## src/rtl/pc_unit_if.sv

```systemverilog
// rtl/pc_unit_if.sv - control inputs and PC/status outputs of the program counter unit
interface pc_unit_if #(
  parameter int ADDR_W = 7
);
  logic              stall;
  logic              branch_taken;
  logic [ADDR_W-1:0] branch_target;
  logic              jump;
  logic [ADDR_W-1:0] jump_target;
  logic              trap;
  logic              mret;
  logic              halt;
  logic              resume;
  logic [ADDR_W-1:0] pc_out;
  logic [ADDR_W-1:0] pc_plus_inc;
  logic [ADDR_W-1:0] epc;
  logic              misalign;
  logic              halted;

  modport master (
    output stall, branch_taken, branch_target, jump, jump_target,
           trap, mret, halt, resume,
    input  pc_out, pc_plus_inc, epc, misalign, halted
  );

  modport slave (
    input  stall, branch_taken, branch_target, jump, jump_target,
           trap, mret, halt, resume,
    output pc_out, pc_plus_inc, epc, misalign, halted
  );
endinterface

```

## src/rtl/pc_unit.sv

```systemverilog
// rtl/pc_unit.sv - program counter with redirect priority, trap/return, halt/resume
module pc_unit #(
  parameter int                ADDR_W    = 7,
  parameter logic [ADDR_W-1:0] RESET_VEC = '0,
  parameter logic [ADDR_W-1:0] TRAP_VEC  = ADDR_W'(7'h40),
  parameter int unsigned       INC       = 4
) (
  input  logic        clk,
  input  logic        reset,
  pc_unit_if.slave    bus
);

  typedef enum logic {RUN, HALTED} state_t;

  localparam logic [ADDR_W-1:0] STEP        = ADDR_W'(INC);
  localparam bit                CHECK_ALIGN = (INC == 4);

  state_t            state, state_nxt;
  logic [ADDR_W-1:0] pc, pc_nxt;
  logic [ADDR_W-1:0] epc_r, epc_nxt;
  logic              mis, mis_nxt;
  logic [ADDR_W-1:0] seq_pc;

  assign seq_pc = pc + STEP;

  // Word alignment only makes sense when instructions are 4 bytes wide.
  function automatic logic misaligned(input logic [ADDR_W-1:0] t);
    return CHECK_ALIGN && (t[1:0] != 2'b00);
  endfunction

  always_comb begin
    state_nxt = state;
    pc_nxt    = pc;
    epc_nxt   = epc_r;
    mis_nxt   = 1'b0;
    case (state)
      RUN: begin
        if (bus.trap) begin
          pc_nxt  = TRAP_VEC;
          epc_nxt = pc;
        end else if (bus.mret) begin
          pc_nxt = epc_r;
        end else if (bus.jump) begin
          if (misaligned(bus.jump_target)) begin
            pc_nxt  = TRAP_VEC;
            epc_nxt = pc;
            mis_nxt = 1'b1;
          end else begin
            pc_nxt = bus.jump_target;
          end
        end else if (bus.branch_taken) begin
          if (misaligned(bus.branch_target)) begin
            pc_nxt  = TRAP_VEC;
            epc_nxt = pc;
            mis_nxt = 1'b1;
          end else begin
            pc_nxt = bus.branch_target;
          end
        end else if (bus.halt) begin
          state_nxt = HALTED;
        end else if (!bus.stall) begin
          pc_nxt = seq_pc;
        end
      end
      HALTED: begin
        // Only trap or resume leave HALTED; all redirects are ignored here.
        if (bus.trap) begin
          pc_nxt    = TRAP_VEC;
          epc_nxt   = pc;
          state_nxt = RUN;
        end else if (bus.resume) begin
          pc_nxt    = seq_pc;
          state_nxt = RUN;
        end
      end
      default: state_nxt = RUN;
    endcase
  end

  always_ff @(posedge clk) begin
    if (reset) begin
      state <= RUN;
      pc    <= RESET_VEC;
      epc_r <= '0;
      mis   <= 1'b0;
    end else begin
      state <= state_nxt;
      pc    <= pc_nxt;
      epc_r <= epc_nxt;
      mis   <= mis_nxt;
    end
  end

  assign bus.pc_out      = pc;
  assign bus.pc_plus_inc = seq_pc;
  assign bus.epc         = epc_r;
  assign bus.misalign    = mis;
  assign bus.halted      = (state == HALTED);

endmodule

```

## src/flat_wrapper.sv

```systemverilog
// flat-port wrapper written by rule: the top's interface ports become plain ports
module pc_unit_flat 
#(
  parameter int                ADDR_W    = 7,
  parameter logic [ADDR_W-1:0] RESET_VEC = '0,
  parameter logic [ADDR_W-1:0] TRAP_VEC  = ADDR_W'(7'h40),
  parameter int unsigned       INC       = 4
)
  (clk, reset, bus_stall, bus_branch_taken, bus_branch_target, bus_jump, bus_jump_target, bus_trap, bus_mret, bus_halt, bus_resume, bus_pc_out, bus_pc_plus_inc, bus_epc, bus_misalign, bus_halted);
  pc_unit_if #(.ADDR_W(ADDR_W)) bus_i ();
  input  logic clk;
  input  logic reset;
  input wire logic [$bits(bus_i.stall)-1:0] bus_stall;
  input wire logic [$bits(bus_i.branch_taken)-1:0] bus_branch_taken;
  input wire logic [$bits(bus_i.branch_target)-1:0] bus_branch_target;
  input wire logic [$bits(bus_i.jump)-1:0] bus_jump;
  input wire logic [$bits(bus_i.jump_target)-1:0] bus_jump_target;
  input wire logic [$bits(bus_i.trap)-1:0] bus_trap;
  input wire logic [$bits(bus_i.mret)-1:0] bus_mret;
  input wire logic [$bits(bus_i.halt)-1:0] bus_halt;
  input wire logic [$bits(bus_i.resume)-1:0] bus_resume;
  output wire logic [$bits(bus_i.pc_out)-1:0] bus_pc_out;
  output wire logic [$bits(bus_i.pc_plus_inc)-1:0] bus_pc_plus_inc;
  output wire logic [$bits(bus_i.epc)-1:0] bus_epc;
  output wire logic [$bits(bus_i.misalign)-1:0] bus_misalign;
  output wire logic [$bits(bus_i.halted)-1:0] bus_halted;
  assign bus_i.stall = bus_stall;
  assign bus_i.branch_taken = bus_branch_taken;
  assign bus_i.branch_target = bus_branch_target;
  assign bus_i.jump = bus_jump;
  assign bus_i.jump_target = bus_jump_target;
  assign bus_i.trap = bus_trap;
  assign bus_i.mret = bus_mret;
  assign bus_i.halt = bus_halt;
  assign bus_i.resume = bus_resume;
  assign bus_pc_out = bus_i.pc_out;
  assign bus_pc_plus_inc = bus_i.pc_plus_inc;
  assign bus_epc = bus_i.epc;
  assign bus_misalign = bus_i.misalign;
  assign bus_halted = bus_i.halted;
  pc_unit #(.ADDR_W(ADDR_W), .RESET_VEC(RESET_VEC), .TRAP_VEC(TRAP_VEC), .INC(INC)) u_core (.clk(clk), .reset(reset), .bus(bus_i));
endmodule
```

## config.mk

```make
export PLATFORM = asap7
export DESIGN_NAME = pc_unit_flat
export DESIGN_NICKNAME = d
export VERILOG_FILES = /design/src/rtl/pc_unit_if.sv /design/src/rtl/pc_unit.sv /design/src/flat_wrapper.sv
export SDC_FILE = /design/constraint.sdc
export NUM_CORES = 1
export LEC_CHECK = 0
export BUFFER_PORTS_ARGS = -buffer_cell BUFx4_ASAP7_75t_R
export CAP_MARGIN = 20
export CORE_MARGIN = 1
export CORE_UTILIZATION = 35
export CORNER = TC
export DETAILED_ROUTE_END_ITERATION = 6
export MAX_ROUTING_LAYER = M5
export SLEW_MARGIN = 20
export SYNTH_ARGS = -nofsm -noshare
export SYNTH_HDL_FRONTEND = slang
export SYNTH_SLANG_ARGS = --single-unit
```

## constraint.sdc

```tcl
# times in ps, capacitances in fF
create_clock -name clk -period 240 [get_ports clk]
set_input_delay 24 -clock clk [delete_from_list [all_inputs] [get_ports clk]]
set_output_delay 24 -clock clk [all_outputs]
set_load 0.5 [all_outputs]
```

## asap7_excerpts/config.mk

```make
# From asap7/config.mk (excerpt)
# A value set with ?= is a default, which the design's own settings replace.
export DONT_USE_CELLS          = *x1p*_ASAP7* *xp*_ASAP7*
export DONT_USE_CELLS          += SDF* ICG*
export IO_PLACER_H             ?= M4
export IO_PLACER_V             ?= M5
export MIN_ROUTING_LAYER       ?= M2
export MIN_CLK_ROUTING_LAYER   ?= M4
export MAX_ROUTING_LAYER       ?= M7
```

## asap7_excerpts/tech.lef

```lef
# From asap7/lef/asap7_tech_1x_201209.lef (excerpt)
LAYER M1
  TYPE ROUTING ;
  DIRECTION VERTICAL ;
  PITCH 0.036 ;
  WIDTH 0.018 ;
END M1
LAYER M2
  TYPE ROUTING ;
  DIRECTION HORIZONTAL ;
  WIDTH 0.018 ;
  PITCH 0.045 0.036 ;
END M2
LAYER M3
  TYPE ROUTING ;
  DIRECTION VERTICAL ;
  PITCH 0.036 ;
  WIDTH 0.018 ;
END M3
LAYER M4
  TYPE ROUTING ;
  DIRECTION HORIZONTAL ;
  PITCH 0.048 ;
  WIDTH 0.024 ;
END M4
LAYER M5
  TYPE ROUTING ;
  DIRECTION VERTICAL ;
  PITCH 0.048 ;
  WIDTH 0.024 ;
END M5
LAYER M6
  TYPE ROUTING ;
  DIRECTION HORIZONTAL ;
  PITCH 0.064 ;
  WIDTH 0.032 ;
END M6
LAYER M7
  TYPE ROUTING ;
  DIRECTION VERTICAL ;
  PITCH 0.064 ;
  WIDTH 0.032 ;
  TYPE ROUTING ;
  DIRECTION VERTICAL ;
END M7
# From asap7/lef/asap7sc7p5t_28_R_1x_220121a.lef (excerpt)
SITE asap7sc7p5t
  CLASS CORE ;
  SIZE 0.054 BY 0.270 ;
END asap7sc7p5t
```

## asap7_excerpts/setRC.tcl

```tcl
# From asap7/setRC.tcl (excerpt)
# Resistance in kohm and capacitance in fF, per um of wire. Final timing uses extracted values instead.
set_layer_rc -layer M2 -resistance 4.62311E-02 -capacitance 1.84542E-01
set_layer_rc -layer M3 -resistance 3.63251E-02 -capacitance 1.53955E-01
set_layer_rc -layer M4 -resistance 2.03083E-02 -capacitance 1.89434E-01
set_layer_rc -layer M5 -resistance 1.93005E-02 -capacitance 1.71593E-01
set_layer_rc -layer M6 -resistance 1.18619E-02 -capacitance 1.76146E-01
set_layer_rc -layer M7 -resistance 1.25311E-02 -capacitance 1.47030E-01
set_wire_rc -signal -resistance 3.23151E-02 -capacitance 1.73323E-01
set_wire_rc -clock -resistance 5.13971E-02 -capacitance 1.44549E-01
```

## asap7_excerpts/cells.lib

```liberty
/* Parts of the Liberty data used for synthesis and timing (excerpt, values as in the source).
   Cells: for some kinds of gate, the type with the most total area after synthesis of run 1. It
   also covers part of the worst setup path after layout of run 1. Some of that path's arcs have
   their delay table, in full. The other tables are samples, cut to their first index points. All
   files have the units and conditions of the first. Other cells, attributes and tables are omitted.
   */
/* asap7/lib/NLDM/asap7sc7p5t_AO_RVT_TT_nldm_211120.lib.gz */
library (asap7sc7p5t_AO_RVT_TT_nldm_211120) {
  delay_model : table_lookup;
  capacitive_load_unit (1,ff);
  leakage_power_unit : "1pW";
  time_unit : "1ps";
  voltage_unit : "1V";
  input_threshold_pct_fall : 50;
  input_threshold_pct_rise : 50;
  nom_temperature : 25;
  nom_voltage : 0.7;
  output_threshold_pct_fall : 50;
  output_threshold_pct_rise : 50;
  slew_lower_threshold_pct_fall : 10;
  slew_lower_threshold_pct_rise : 10;
  slew_upper_threshold_pct_fall : 90;
  slew_upper_threshold_pct_rise : 90;
  operating_conditions (PVT_0P7V_25C) {
    process : 1;
    temperature : 25;
    voltage : 0.7;
  }
  cell (AO222x2_ASAP7_75t_R) {
    area : 0.17496;
    leakage_power () {
      value : 205.099;
    }
    pin (Y) {
      direction : output;
      function : "(A1 * A2) + (B1 * B2) + (C1 * C2)";
    }
    pin (A1) {
      direction : input;
      capacitance : 0.547959;
      rise_capacitance : 0.540763;
      fall_capacitance : 0.547959;
    }
    pin (A2) {
      direction : input;
      capacitance : 0.514666;
      rise_capacitance : 0.51466;
      fall_capacitance : 0.514666;
    }
    pin (B1) {
      direction : input;
      capacitance : 0.544398;
      rise_capacitance : 0.537763;
      fall_capacitance : 0.544398;
    }
    pin (B2) {
      direction : input;
      capacitance : 0.499046;
      rise_capacitance : 0.499046;
      fall_capacitance : 0.497786;
    }
    pin (C1) {
      direction : input;
      capacitance : 0.589144;
      rise_capacitance : 0.589144;
      fall_capacitance : 0.588244;
    }
    pin (C2) {
      direction : input;
      capacitance : 0.545787;
      rise_capacitance : 0.545787;
      fall_capacitance : 0.538596;
    }
  }
}
/* asap7/lib/NLDM/asap7sc7p5t_INVBUF_RVT_TT_nldm_220122.lib.gz */
library (asap7sc7p5t_INVBUF_RVT_TT_nldm_211120) {
  lu_table_template (delay_template_7x7_x1) {
    variable_1 : input_net_transition;
    variable_2 : total_output_net_capacitance;
  }
  cell (BUFx3_ASAP7_75t_R) {
    area : 0.08748;
    pin (Y) {
      direction : output;
      function : "A";
      timing () {
        related_pin : "A";
        timing_sense : positive_unate;
        timing_type : combinational;
        cell_rise (delay_template_7x7_x1) {
          index_1 ("5, 10, 20, 40, 80, 160, 320");
          index_2 ("1.44, 2.88, 5.76, 11.52, 23.04, 46.08, 92.16");
          values ( \
            "15.3359, 17.743, 21.9643, 29.8402, 45.2127, 75.7325, 136.685", \
            "17.108, 19.5031, 23.7218, 31.6066, 46.9681, 77.5072, 138.462", \
            "20.3993, 22.7706, 26.961, 34.7612, 50.1283, 80.6707, 141.619", \
            "25.6271, 28.069, 32.3295, 40.228, 55.5787, 85.9752, 146.954", \
            "32.6833, 35.2581, 39.5581, 47.4627, 62.842, 93.3083, 154.336", \
            "41.9449, 44.8229, 49.3642, 57.2867, 72.6131, 103.187, 164.469", \
            "53.6869, 56.99, 62.0785, 70.2437, 85.4655, 115.86, 176.886" \
          );
        }
      }
    }
    pin (A) {
      direction : input;
      capacitance : 0.62959;
      rise_capacitance : 0.62959;
      fall_capacitance : 0.629566;
    }
  }
  cell (INVx1_ASAP7_75t_R) {
    area : 0.04374;
    leakage_power () {
      value : 51.1588;
    }
    pin (Y) {
      direction : output;
      function : "!A";
    }
    pin (A) {
      direction : input;
      capacitance : 0.619928;
      rise_capacitance : 0.619928;
      fall_capacitance : 0.619647;
    }
  }
}
/* asap7/lib/NLDM/asap7sc7p5t_OA_RVT_TT_nldm_211120.lib.gz */
library (asap7sc7p5t_OA_RVT_TT_nldm_211120) {
  power_lut_template (power_template_7x7_x1) {
    variable_1 : input_transition_time;
    variable_2 : total_output_net_capacitance;
  }
  cell (OA21x2_ASAP7_75t_R) {
    area : 0.10206;
    leakage_power () {
      value : 177.822;
    }
    pin (Y) {
      direction : output;
      function : "(A1 * B) + (A2 * B)";
      internal_power () {
        related_pin : "B";
        when : "(!A1 * A2)";
        rise_power (power_template_7x7_x1) {
          index_1 ("5, 10");
          index_2 ("1.44, 2.88");
          values ( \
            "0.171632, 0.179926", \
            "0.167973, 0.176017" \
          );
        }
      }
    }
    pin (A1) {
      direction : input;
      capacitance : 0.554684;
      rise_capacitance : 0.547145;
      fall_capacitance : 0.554684;
    }
    pin (A2) {
      direction : input;
      capacitance : 0.584891;
      rise_capacitance : 0.583924;
      fall_capacitance : 0.584891;
    }
    pin (B) {
      direction : input;
      capacitance : 0.572654;
      rise_capacitance : 0.572654;
      fall_capacitance : 0.565111;
    }
  }
}
/* asap7/lib/NLDM/asap7sc7p5t_SEQ_RVT_TT_nldm_220123.lib */
library (asap7sc7p5t_SEQ_RVT_TT_nldm_220123) {
  lu_table_template (delay_template_7x7) {
    variable_1 : input_net_transition;
    variable_2 : total_output_net_capacitance;
  }
  power_lut_template (passive_power_template_7x1) {
    variable_1 : input_transition_time;
  }
  cell (DFFHQNx1_ASAP7_75t_R) {
    area : 0.2916;
    leakage_power () {
      value : 229.737;
    }
    pin (QN) {
      direction : output;
      function : "IQN";
      timing () {
        related_pin : "CLK";
        timing_sense : non_unate;
        timing_type : rising_edge;
        cell_rise (delay_template_7x7) {
          index_1 ("5, 10, 20, 40, 80, 160, 320");
          index_2 ("0.72, 1.44, 2.88, 5.76, 11.52, 23.04, 46.08");
          values ( \
            "46.8856, 51.7585, 59.6949, 73.0025, 96.6372, 142.289, 233.065", \
            "48.6113, 53.4897, 61.4278, 74.7336, 98.3684, 144.016, 234.801", \
            "51.8696, 56.7494, 64.6866, 77.9935, 101.628, 147.28, 238.056", \
            "57.2704, 62.1524, 70.0953, 83.3979, 107.046, 152.682, 243.462", \
            "64.7174, 69.5804, 77.5282, 90.8352, 114.478, 160.117, 250.894", \
            "74.8327, 79.7006, 87.6505, 100.964, 124.6, 170.263, 261.046", \
            "88.0252, 92.9301, 100.866, 114.184, 137.832, 183.475, 274.383" \
          );
        }
      }
    }
    pin (CLK) {
      direction : input;
      capacitance : 0.474736;
      rise_capacitance : 0.474467;
      fall_capacitance : 0.474736;
      internal_power () {
        when : "(!D * !QN)";
        fall_power (passive_power_template_7x1) {
          index_1 ("5, 10, 20");
          values ( \
            "0.573837, 0.570405, 0.564506" \
          );
        }
      }
    }
    pin (D) {
      direction : input;
      capacitance : 0.558822;
      rise_capacitance : 0.558822;
      fall_capacitance : 0.555706;
    }
    ff (IQN,IQNN) {
      clocked_on : "CLK";
      next_state : "!D";
    }
  }
}
/* asap7/lib/NLDM/asap7sc7p5t_SIMPLE_RVT_TT_nldm_211120.lib.gz */
library (asap7sc7p5t_SIMPLE_RVT_TT_nldm_211120) {
  cell (NAND2x1_ASAP7_75t_R) {
    area : 0.08748;
    leakage_power () {
      value : 91.2355;
    }
    pin (Y) {
      direction : output;
      function : "(!A) + (!B)";
    }
    pin (A) {
      direction : input;
      capacitance : 0.990183;
      rise_capacitance : 0.990183;
      fall_capacitance : 0.953971;
    }
    pin (B) {
      direction : input;
      capacitance : 0.990331;
      rise_capacitance : 0.988843;
      fall_capacitance : 0.990331;
    }
  }
}
```

The excerpt's cells in the synthesized netlist of run 1
{"cell_type": "DFFHQNx1", "count": 16, "area_um2": 4.666}
{"cell_type": "OA21x2", "count": 11, "area_um2": 1.123}
{"cell_type": "INVx1", "count": 24, "area_um2": 1.050}
{"cell_type": "NAND2x1", "count": 8, "area_um2": 0.700}
{"cell_type": "AO222x2", "count": 3, "area_um2": 0.525}
{"cell_type": "BUFx3", "count": 1, "area_um2": 0.087}
{"cell_type": "types not in the excerpt (26)", "count": 60, "area_um2": 6.488}
{"cell_type": "total", "count": 123, "area_um2": 14.638}

Worst setup path after layout of run 1, arc by arc
Loads are pin plus wire capacitance. Wire resistance can move a delay away from a plain table lookup.
{"block": "layout_path_start", "path_type": "register to output", "launch_clk_at_ps": 44.1}
{"cell_type": "DFFHQNx1", "pins": "CLK to QN", "edge_in_out": "rise to rise", "input_wire_delay_ps": 0.0, "in_slew_ps": 28.8, "load_cap_fF": 2.28, "cell_delay_ps": 63.7, "t_out_ps": 107.8}
{"cell_type": "BUFx3", "pins": "A to Y", "edge_in_out": "rise to rise", "input_wire_delay_ps": 0.1, "in_slew_ps": 32.5, "load_cap_fF": 2.95, "cell_delay_ps": 26.1, "t_out_ps": 134.1}
{"cell_type": "INVx2", "pins": "A to Y", "edge_in_out": "rise to fall", "input_wire_delay_ps": 0.2, "in_slew_ps": 13.7, "load_cap_fF": 2.04, "cell_delay_ps": 9.2, "t_out_ps": 143.5}
{"cell_type": "AO21x1", "pins": "A2 to Y", "edge_in_out": "fall to fall", "input_wire_delay_ps": 0.2, "in_slew_ps": 10.5, "load_cap_fF": 0.56, "cell_delay_ps": 19.8, "t_out_ps": 163.5}
{"cell_type": "AND2x2", "pins": "A to Y", "edge_in_out": "fall to fall", "input_wire_delay_ps": 0.0, "in_slew_ps": 8.8, "load_cap_fF": 1.27, "cell_delay_ps": 20.9, "t_out_ps": 184.5}
{"cell_type": "BUFx4", "pins": "A to Y", "edge_in_out": "fall to fall", "input_wire_delay_ps": 0.1, "in_slew_ps": 9.3, "load_cap_fF": 0.73, "cell_delay_ps": 25.0, "t_out_ps": 209.5}
{"block": "layout_capture", "arrival_time_ps": 209.6, "required_ps": 216.0, "path_slack_ps": 6.4}

==> results.json, run 1 <==
{
  "hold-path-cell-count": 3,
  "reg2reg_depth": 5,
  "yosys.area.top_type": "DFFHQNx1",
  "synth.ff_latch_count": 16,
  "synthXorXnorAreaFrac": 0.0339,
  "min_period_over_period": 0.973,
  "yosys.area_share.adder": 0,
  "synth.top_cells.by_count": "24 x INVx1, 16 x DFFHQNx1, 11 x OA21x2",
  "synth_comb_area_leader": "compound AO/OA/AOI/OAI gates",
  "fmax_ghz": 4.28,
  "hold_ws_ps": 13.3,
  "grt_pass1_wl_um": 575,
  "min_period_ps": 234,
  "drtIter0Drc": 25,
  "die_y_um": 8.47,
  "critical_path_class": "reg2out",
  "rsz0062_at_grt": "no",
  "rows": 23,
  "yosysMostFrequentCell": "INVx1",
  "synthArstFlopShare": 0,
  "wl_um": 351,
  "die_w_um": 8.47,
  "synth_top_area_frac": 0.319,
  "worstMarginPinSlew_ps": 75.7,
  "clock-sinks": 16,
  "cap_viol_max_count": 0,
  "finalHoldViolations": 0,
  "grt_pass1_vias": 1286,
  "relSlewSlack": 0.763,
  "clk_pin_slew_ps": 29,
  "dr_wl_m3_um": 165,
  "multiInputGateArea_um2": 8.03,
  "critPathMaxStageDelay_ps": 64,
  "holdPathEnd": "u_core.bus.halted$_SDFF_PP0_",
  "cts_tree": "done",
  "nFillCells": 230,
  "layout.nets": 197,
  "die-area_um2": 71.7,
  "syn_area_um2": 14.6,
  "insertion_delay_ps": 44,
  "fin_skew_ps": 3.24,
  "finalPower_w": 0.000187,
  "synth-simple-area-share": 0.196,
  "wl_per_cell_um": 1.60,
  "top_layer_used": "M5",
  "drtAntennaViolNets": 0,
  "ioPinCount": 46,
  "drive_above_1_share": 0.543,
  "tns_ps": 0,
  "antenna_cells": 0,
  "wl_m2_um": 131,
  "cp_data_arrival_time_ps": 210,
  "crit_chain": "BUFx3 -> INVx2 -> AO21x1 -> AND2x2 -> BUFx4",
  "vias": 1316,
  "reg2reg_to": "u_core.bus.pc_out[6]$_SDFFE_PP0P_",
  "power_leakage_nw": 21.1,
  "finalMaxSlewViolations": 0,
  "avgSynthCellArea_um2": 0.119,
  "synthCells": 123,
  "synthDistinctLibCells": 32,
  "register_area_um2": 4.67,
  "r2r_start": "u_core.bus.halted$_SDFF_PP0_",
  "grt_max_degree": 15,
  "core_area_um2": 39.9,
  "yosysWarningCount": 1,
  "drc": 0,
  "dp_hpwl_um": 285,
  "status": "finished clean",
  "startpoint_type": "flip-flop",
  "crit_required_ps": 216,
  "yosysSeqAreaShare": 0.319,
  "setup_viol": 0,
  "worstHoldStart": "reset",
  "hold_path_class": "in2reg",
  "grt_usage": 0.0848,
  "yosys-top-cells-area": "DFFHQNx1 32%, OA21x2 7.7%, INVx1 7.2%",
  "crit_fanout": 3,
  "viasPerCell": 6.01,
  "start_util": 0.367,
  "grt_remaining_overflow": 0,
  "wl_m4_um": 30,
  "synth_compound_area_frac": 0.319,
  "p_per_area_nw_per_um2": 8910,
  "syn-num-nets": 146,
  "peakVddDrop_uv": 3220,
  "globalplace.congestion": 0.530,
  "portBuffers": 45,
  "final_core_util": 0.526,
  "crit_path_end_kind": "primary output",
  "critPathSlowestCell": "DFFHQNx1",
  "ys.flop_type": "DFFHQNx1",
  "r2r_slack_ps": 7,
  "cts_buffers": 3,
  "cts-root-buf": "BUFx2",
  "htreeDepth": 1,
  "max-clock-path-buffers": 2,
  "syn_to_final_growth_pct": 43.4,
  "drtPass1Iterations": 2
}
## worst max-delay path by stage
stage                                      startpoint                           endpoint  slack, ps
floorplan           u_core.bus.pc_out[2]$_SDFFE_PP0P_  u_core.bus.pc_out[5]$_SDFFE_PP0P_         10
global placement         u_core.bus.halted$_SDFF_PP0_  u_core.bus.pc_out[6]$_SDFFE_PP0P_         17
detailed placement       u_core.bus.halted$_SDFF_PP0_  u_core.bus.pc_out[6]$_SDFFE_PP0P_         12
CTS                 u_core.bus.pc_out[3]$_SDFFE_PP0P_                 bus_pc_plus_inc[4]        0.1
global route        u_core.bus.pc_out[3]$_SDFFE_PP0P_                 bus_pc_plus_inc[4]        0.4
finish              u_core.bus.pc_out[3]$_SDFFE_PP0P_                 bus_pc_plus_inc[4]          6
## cell families after synthesis
family / Yosys count
xor+xnor: 3
compound gates: 39
simple gates: 31
flops: 16
buf+inv: 34
## area by class of cell
cell class | count | area share
Multi-Input combinational cell | 73 | 0.383
Clock buffer | 4 | 0.0160
Timing Repair Buffer | 54 | 0.257
Tap cell | 46 | 0.0639
Inverter | 26 | 0.0583
Sequential cell | 16 | 0.222
## where the power goes
group	leakage (nW)	switching, W	internal (W)
clock	0.341	0.0000254	0.0000205
sequential	3.57	0.00000235	0.0000837
combinational	17.2	0.0000228	0.0000324
## repair_timing
action                     CTS  global route
pin swaps                    0             4
setup buffers                3             1
hold endpoints to repair     3             0
hold buffers                 1             0
setup endpoints to repair    2             3
gates resized for setup      0             5
## metrics by stage
stage / cells / setup slack [ps] / instance area [um^2]
floorplan: 123 / 9.70 / 14.6
global placement: 210 / 17.1 / 20.2
detailed placement: 210 / 12.1 / 20.2
CTS: 218 / 0.112 / 20.8
global route: 219 / 0.438 / 21.0
finish: 219 / 6.39 / 21.0
## critical path: cells and delay by family, from the launching register on
family | cells | cell delay [ps]
flops | 1 | 64
buf+inv | 3 | 60
simple gates | 1 | 21
compound gates | 1 | 20
## per-layer routing
metal / global-route usage / vias up
M7: - / -
M6: - / 0
M5: 0.0284 / 0
M4: 0.0276 / 34
M3: 0.127 / 86
M2: 0.135 / 669
M1: - / 527
## registers in the layout, indices dropped and copies added (netlist names)
signal,count
u_core.bus.pc_out,7
u_core.bus.halted,1
u_core.bus.misalign,1
u_core.bus.epc,7
## cells in the final DEF (no fill, tap or decap), types with 4 or more instances in the layout
cell      count
AO21x1        4
BUFx2         4
BUFx3         8
BUFx4        43
DFFHQNx1     16
INVx1        21
INVx2         4
NAND2x1       8
NOR2x1        6
OA211x2       7
OA21x2       11
OR3x1         5
Power figures use the tool's default switching activity.
==> inputs of run 2 (changes only) <==
--- a/config.mk
+++ b/config.mk
@@ -7,7 +7,7 @@
 export LEC_CHECK = 0
 export BUFFER_PORTS_ARGS = -buffer_cell BUFx4_ASAP7_75t_R
 export CAP_MARGIN = 20
-export CORE_MARGIN = 1
+export CORE_MARGIN = 1.5
 export CORE_UTILIZATION = 35
 export CORNER = TC
 export DETAILED_ROUTE_END_ITERATION = 6
==> constraint.sdc (replaced) <==
# times in ps, capacitances in fF
create_clock -name clk -period 240 [get_ports clk]
set_input_delay 24 -clock clk [delete_from_list [all_inputs] [get_ports clk]]
set_output_delay 24 -clock clk [all_outputs]
set_load 2 [all_outputs]
==> run 2 against run 1 <==
Combinational power is 7.6% higher. Core utilization is 0.29 points higher. Worst setup slack worse by 1.0 ps. Cell count is 0.46% higher. Routed wire length is 10% higher. Critical path depth is 1 lower. Critical endpoint is now bus_pc_plus_inc[5]. Largest cell class unchanged. Largest power group unchanged.
==> results.json, run 2 (synthesis results as in run 1) <==
{
  "status": "finished clean",
  "viasPerCell": 6.06,
  "dp_slack_ps": 13.6,
  "drtIter0Drc": 9,
  "die_w_um": 9.47,
  "fin_skew_ps": 3.59,
  "finalWorstSetupSlack_ps": 5.36,
  "multiInputGateArea_um2": 8.03,
  "wl_um": 387,
  "antenna_cells": 0,
  "syn_to_final_growth_pct": 44.2,
  "finalPower_w": 0.000192,
  "final_cell_mix": "43 x BUFx4, 21 x INVx1, 16 x DFFHQNx1, 11 x OA21x2, 9 x BUFx3",
  "die_y_um": 9.47,
  "fmax_ghz": 4.26,
  "min_period_over_period": 0.978,
  "power_leakage_nw": 21.4,
  "layout.nets": 198,
  "drtPass1Iterations": 2,
  "rows": 23,
  "grt_pass1_vias": 1304,
  "drc": 0,
  "clk_pin_slew_ps": 31,
  "crit_fanout": 4,
  "nFillCells": 222,
  "startpoint_type": "flip-flop",
  "critical_path_class": "reg2out",
  "final_common_cell": "BUFx4",
  "seq_power_share": 0.447,
  "stdcell_count": 220,
  "grt_usage": 0.0685,
  "p_per_area_nw_per_um2": 9110,
  "vias": 1334,
  "clock-sinks": 16,
  "core_area_um2": 39.9,
  "globalplace.congestion": 0.518,
  "hold_path_class": "in2reg",
  "cts_buffers": 3,
  "die-area_um2": 89.6,
  "worstMarginPinSlew_ps": 79.4,
  "grt_remaining_overflow": 0,
  "insertion_delay_ps": 44,
  "hold-path-cell-count": 3,
  "reg2reg_depth": 5,
  "p_sw_w": 0.0000552,
  "grt_max_degree": 15,
  "start_util": 0.367,
  "share_comb_of_total_power": 0.309,
  "critPathTopFamily": "flip-flops",
  "crit_path_end_kind": "primary output",
  "crit_required_ps": 216,
  "cts_tree": "done",
  "min_period_ps": 235,
  "portBuffers": 45,
  "dpl_cell_area_um2": 20.2,
  "htreeDepth": 1,
  "grt_pass1_wl_um": 599,
  "finalMaxSlewViolations": 0,
  "ioPinCount": 46,
  "internal_power_w": 0.000137,
  "relSlewSlack": 0.752,
  "pwr-share-clk": 0.244,
  "max-clock-path-buffers": 2,
  "drtAntennaViolNets": 0,
  "finalHoldViolations": 0,
  "dp_hpwl_um": 319,
  "dp_cells": 210,
  "cap_viol_max_count": 0,
  "drive_above_1_share": 0.546,
  "register_area_um2": 4.67,
  "peakVddDrop_uv": 3820,
  "critPathSlowestCell": "DFFHQNx1",
  "crit_cells": 4,
  "setup_viol": 0,
  "wl_per_cell_um": 1.76,
  "final_area_um2": 21.1,
  "cts-root-buf": "BUFx2",
  "cp_num_buf_inv": 2,
  "rsz0062_at_grt": "yes",
  "sw_frac_of_total": 0.287,
  "cp_data_arrival_time_ps": 211,
  "crit_chain": "OR3x1 -> XNOR2x2 -> INVx2 -> BUFx6f",
  "critPathMaxStageDelay_ps": 66,
  "tns_ps": 0
}
==> run 2: cell types whose count changed in the layout (fill, tap and decap cells not counted) <==
cell    before  now
BUFx3        8    9
BUFx4f       3    2
BUFx6f       0    1
==> run 2: what timing repair did <==
action,in CTS,in global routing
hold buffers,1,0
endpoints found under the hold margin,3,0
gates resized for setup,1,5
endpoints found under the setup margin,3,3
pin swaps,2,4
setup buffers,5,0
gates cloned,0,0
==> run 2: layout make-up <==
type	instances	area share
Timing Repair Buffer	55	0.261
Tap cell	46	0.0635
Inverter	26	0.0580
Clock buffer	4	0.0159
Multi-Input combinational cell	73	0.381
Sequential cell	16	0.221
==> run 2: worst min-delay path, stage by stage <==
cell    delay (ps)
BUFx2           13
BUFx4           25
NOR2x1          12
==> run 2: final timing paths <==
kind	slack, ps	to	start
max	5	bus_pc_plus_inc[5]	u_core.bus.pc_out[4]$_SDFFE_PP0P_
min	13	u_core.bus.halted$_SDFF_PP0_	reset
max reg2reg	11	u_core.bus.pc_out[6]$_SDFFE_PP0P_	u_core.bus.halted$_SDFF_PP0_
min reg2reg	69	u_core.bus.pc_out[1]$_SDFFE_PP0P_	u_core.bus.epc[1]$_SDFFE_PP0P_
==> run 2: through the flow <==
step	util	hold WS (ps)
after floorplan	-	21.2
after global placement	0.505	50.2
after detailed placement	0.505	50.0
after CTS	0.527	12.2
after global routing	0.529	11.2
final	0.529	12.6
==> run 2: power groups by stage <==
stage	sequential [W]	combinational [W]	clock (W)
4_1_cts	0.0000860	0.0000594	0.0000477
6_report	0.0000860	0.0000594	0.0000469
5_1_grt	0.0000863	0.0000621	0.0000492
3_3_place_gp	0.0000895	0.0000570	0
3_5_place_dp	0.0000894	0.0000573	0
2_1_floorplan	0.0000898	0.0000330	0
==> run 2: routing by layer <==
metal	vias up	wire [um]	track usage
M7	-	0	-
M6	0	0	-
M5	0	27	0.0219
M4	31	25	0.0225
M3	76	189	0.108
M2	698	144	0.103
M1	529	-	-
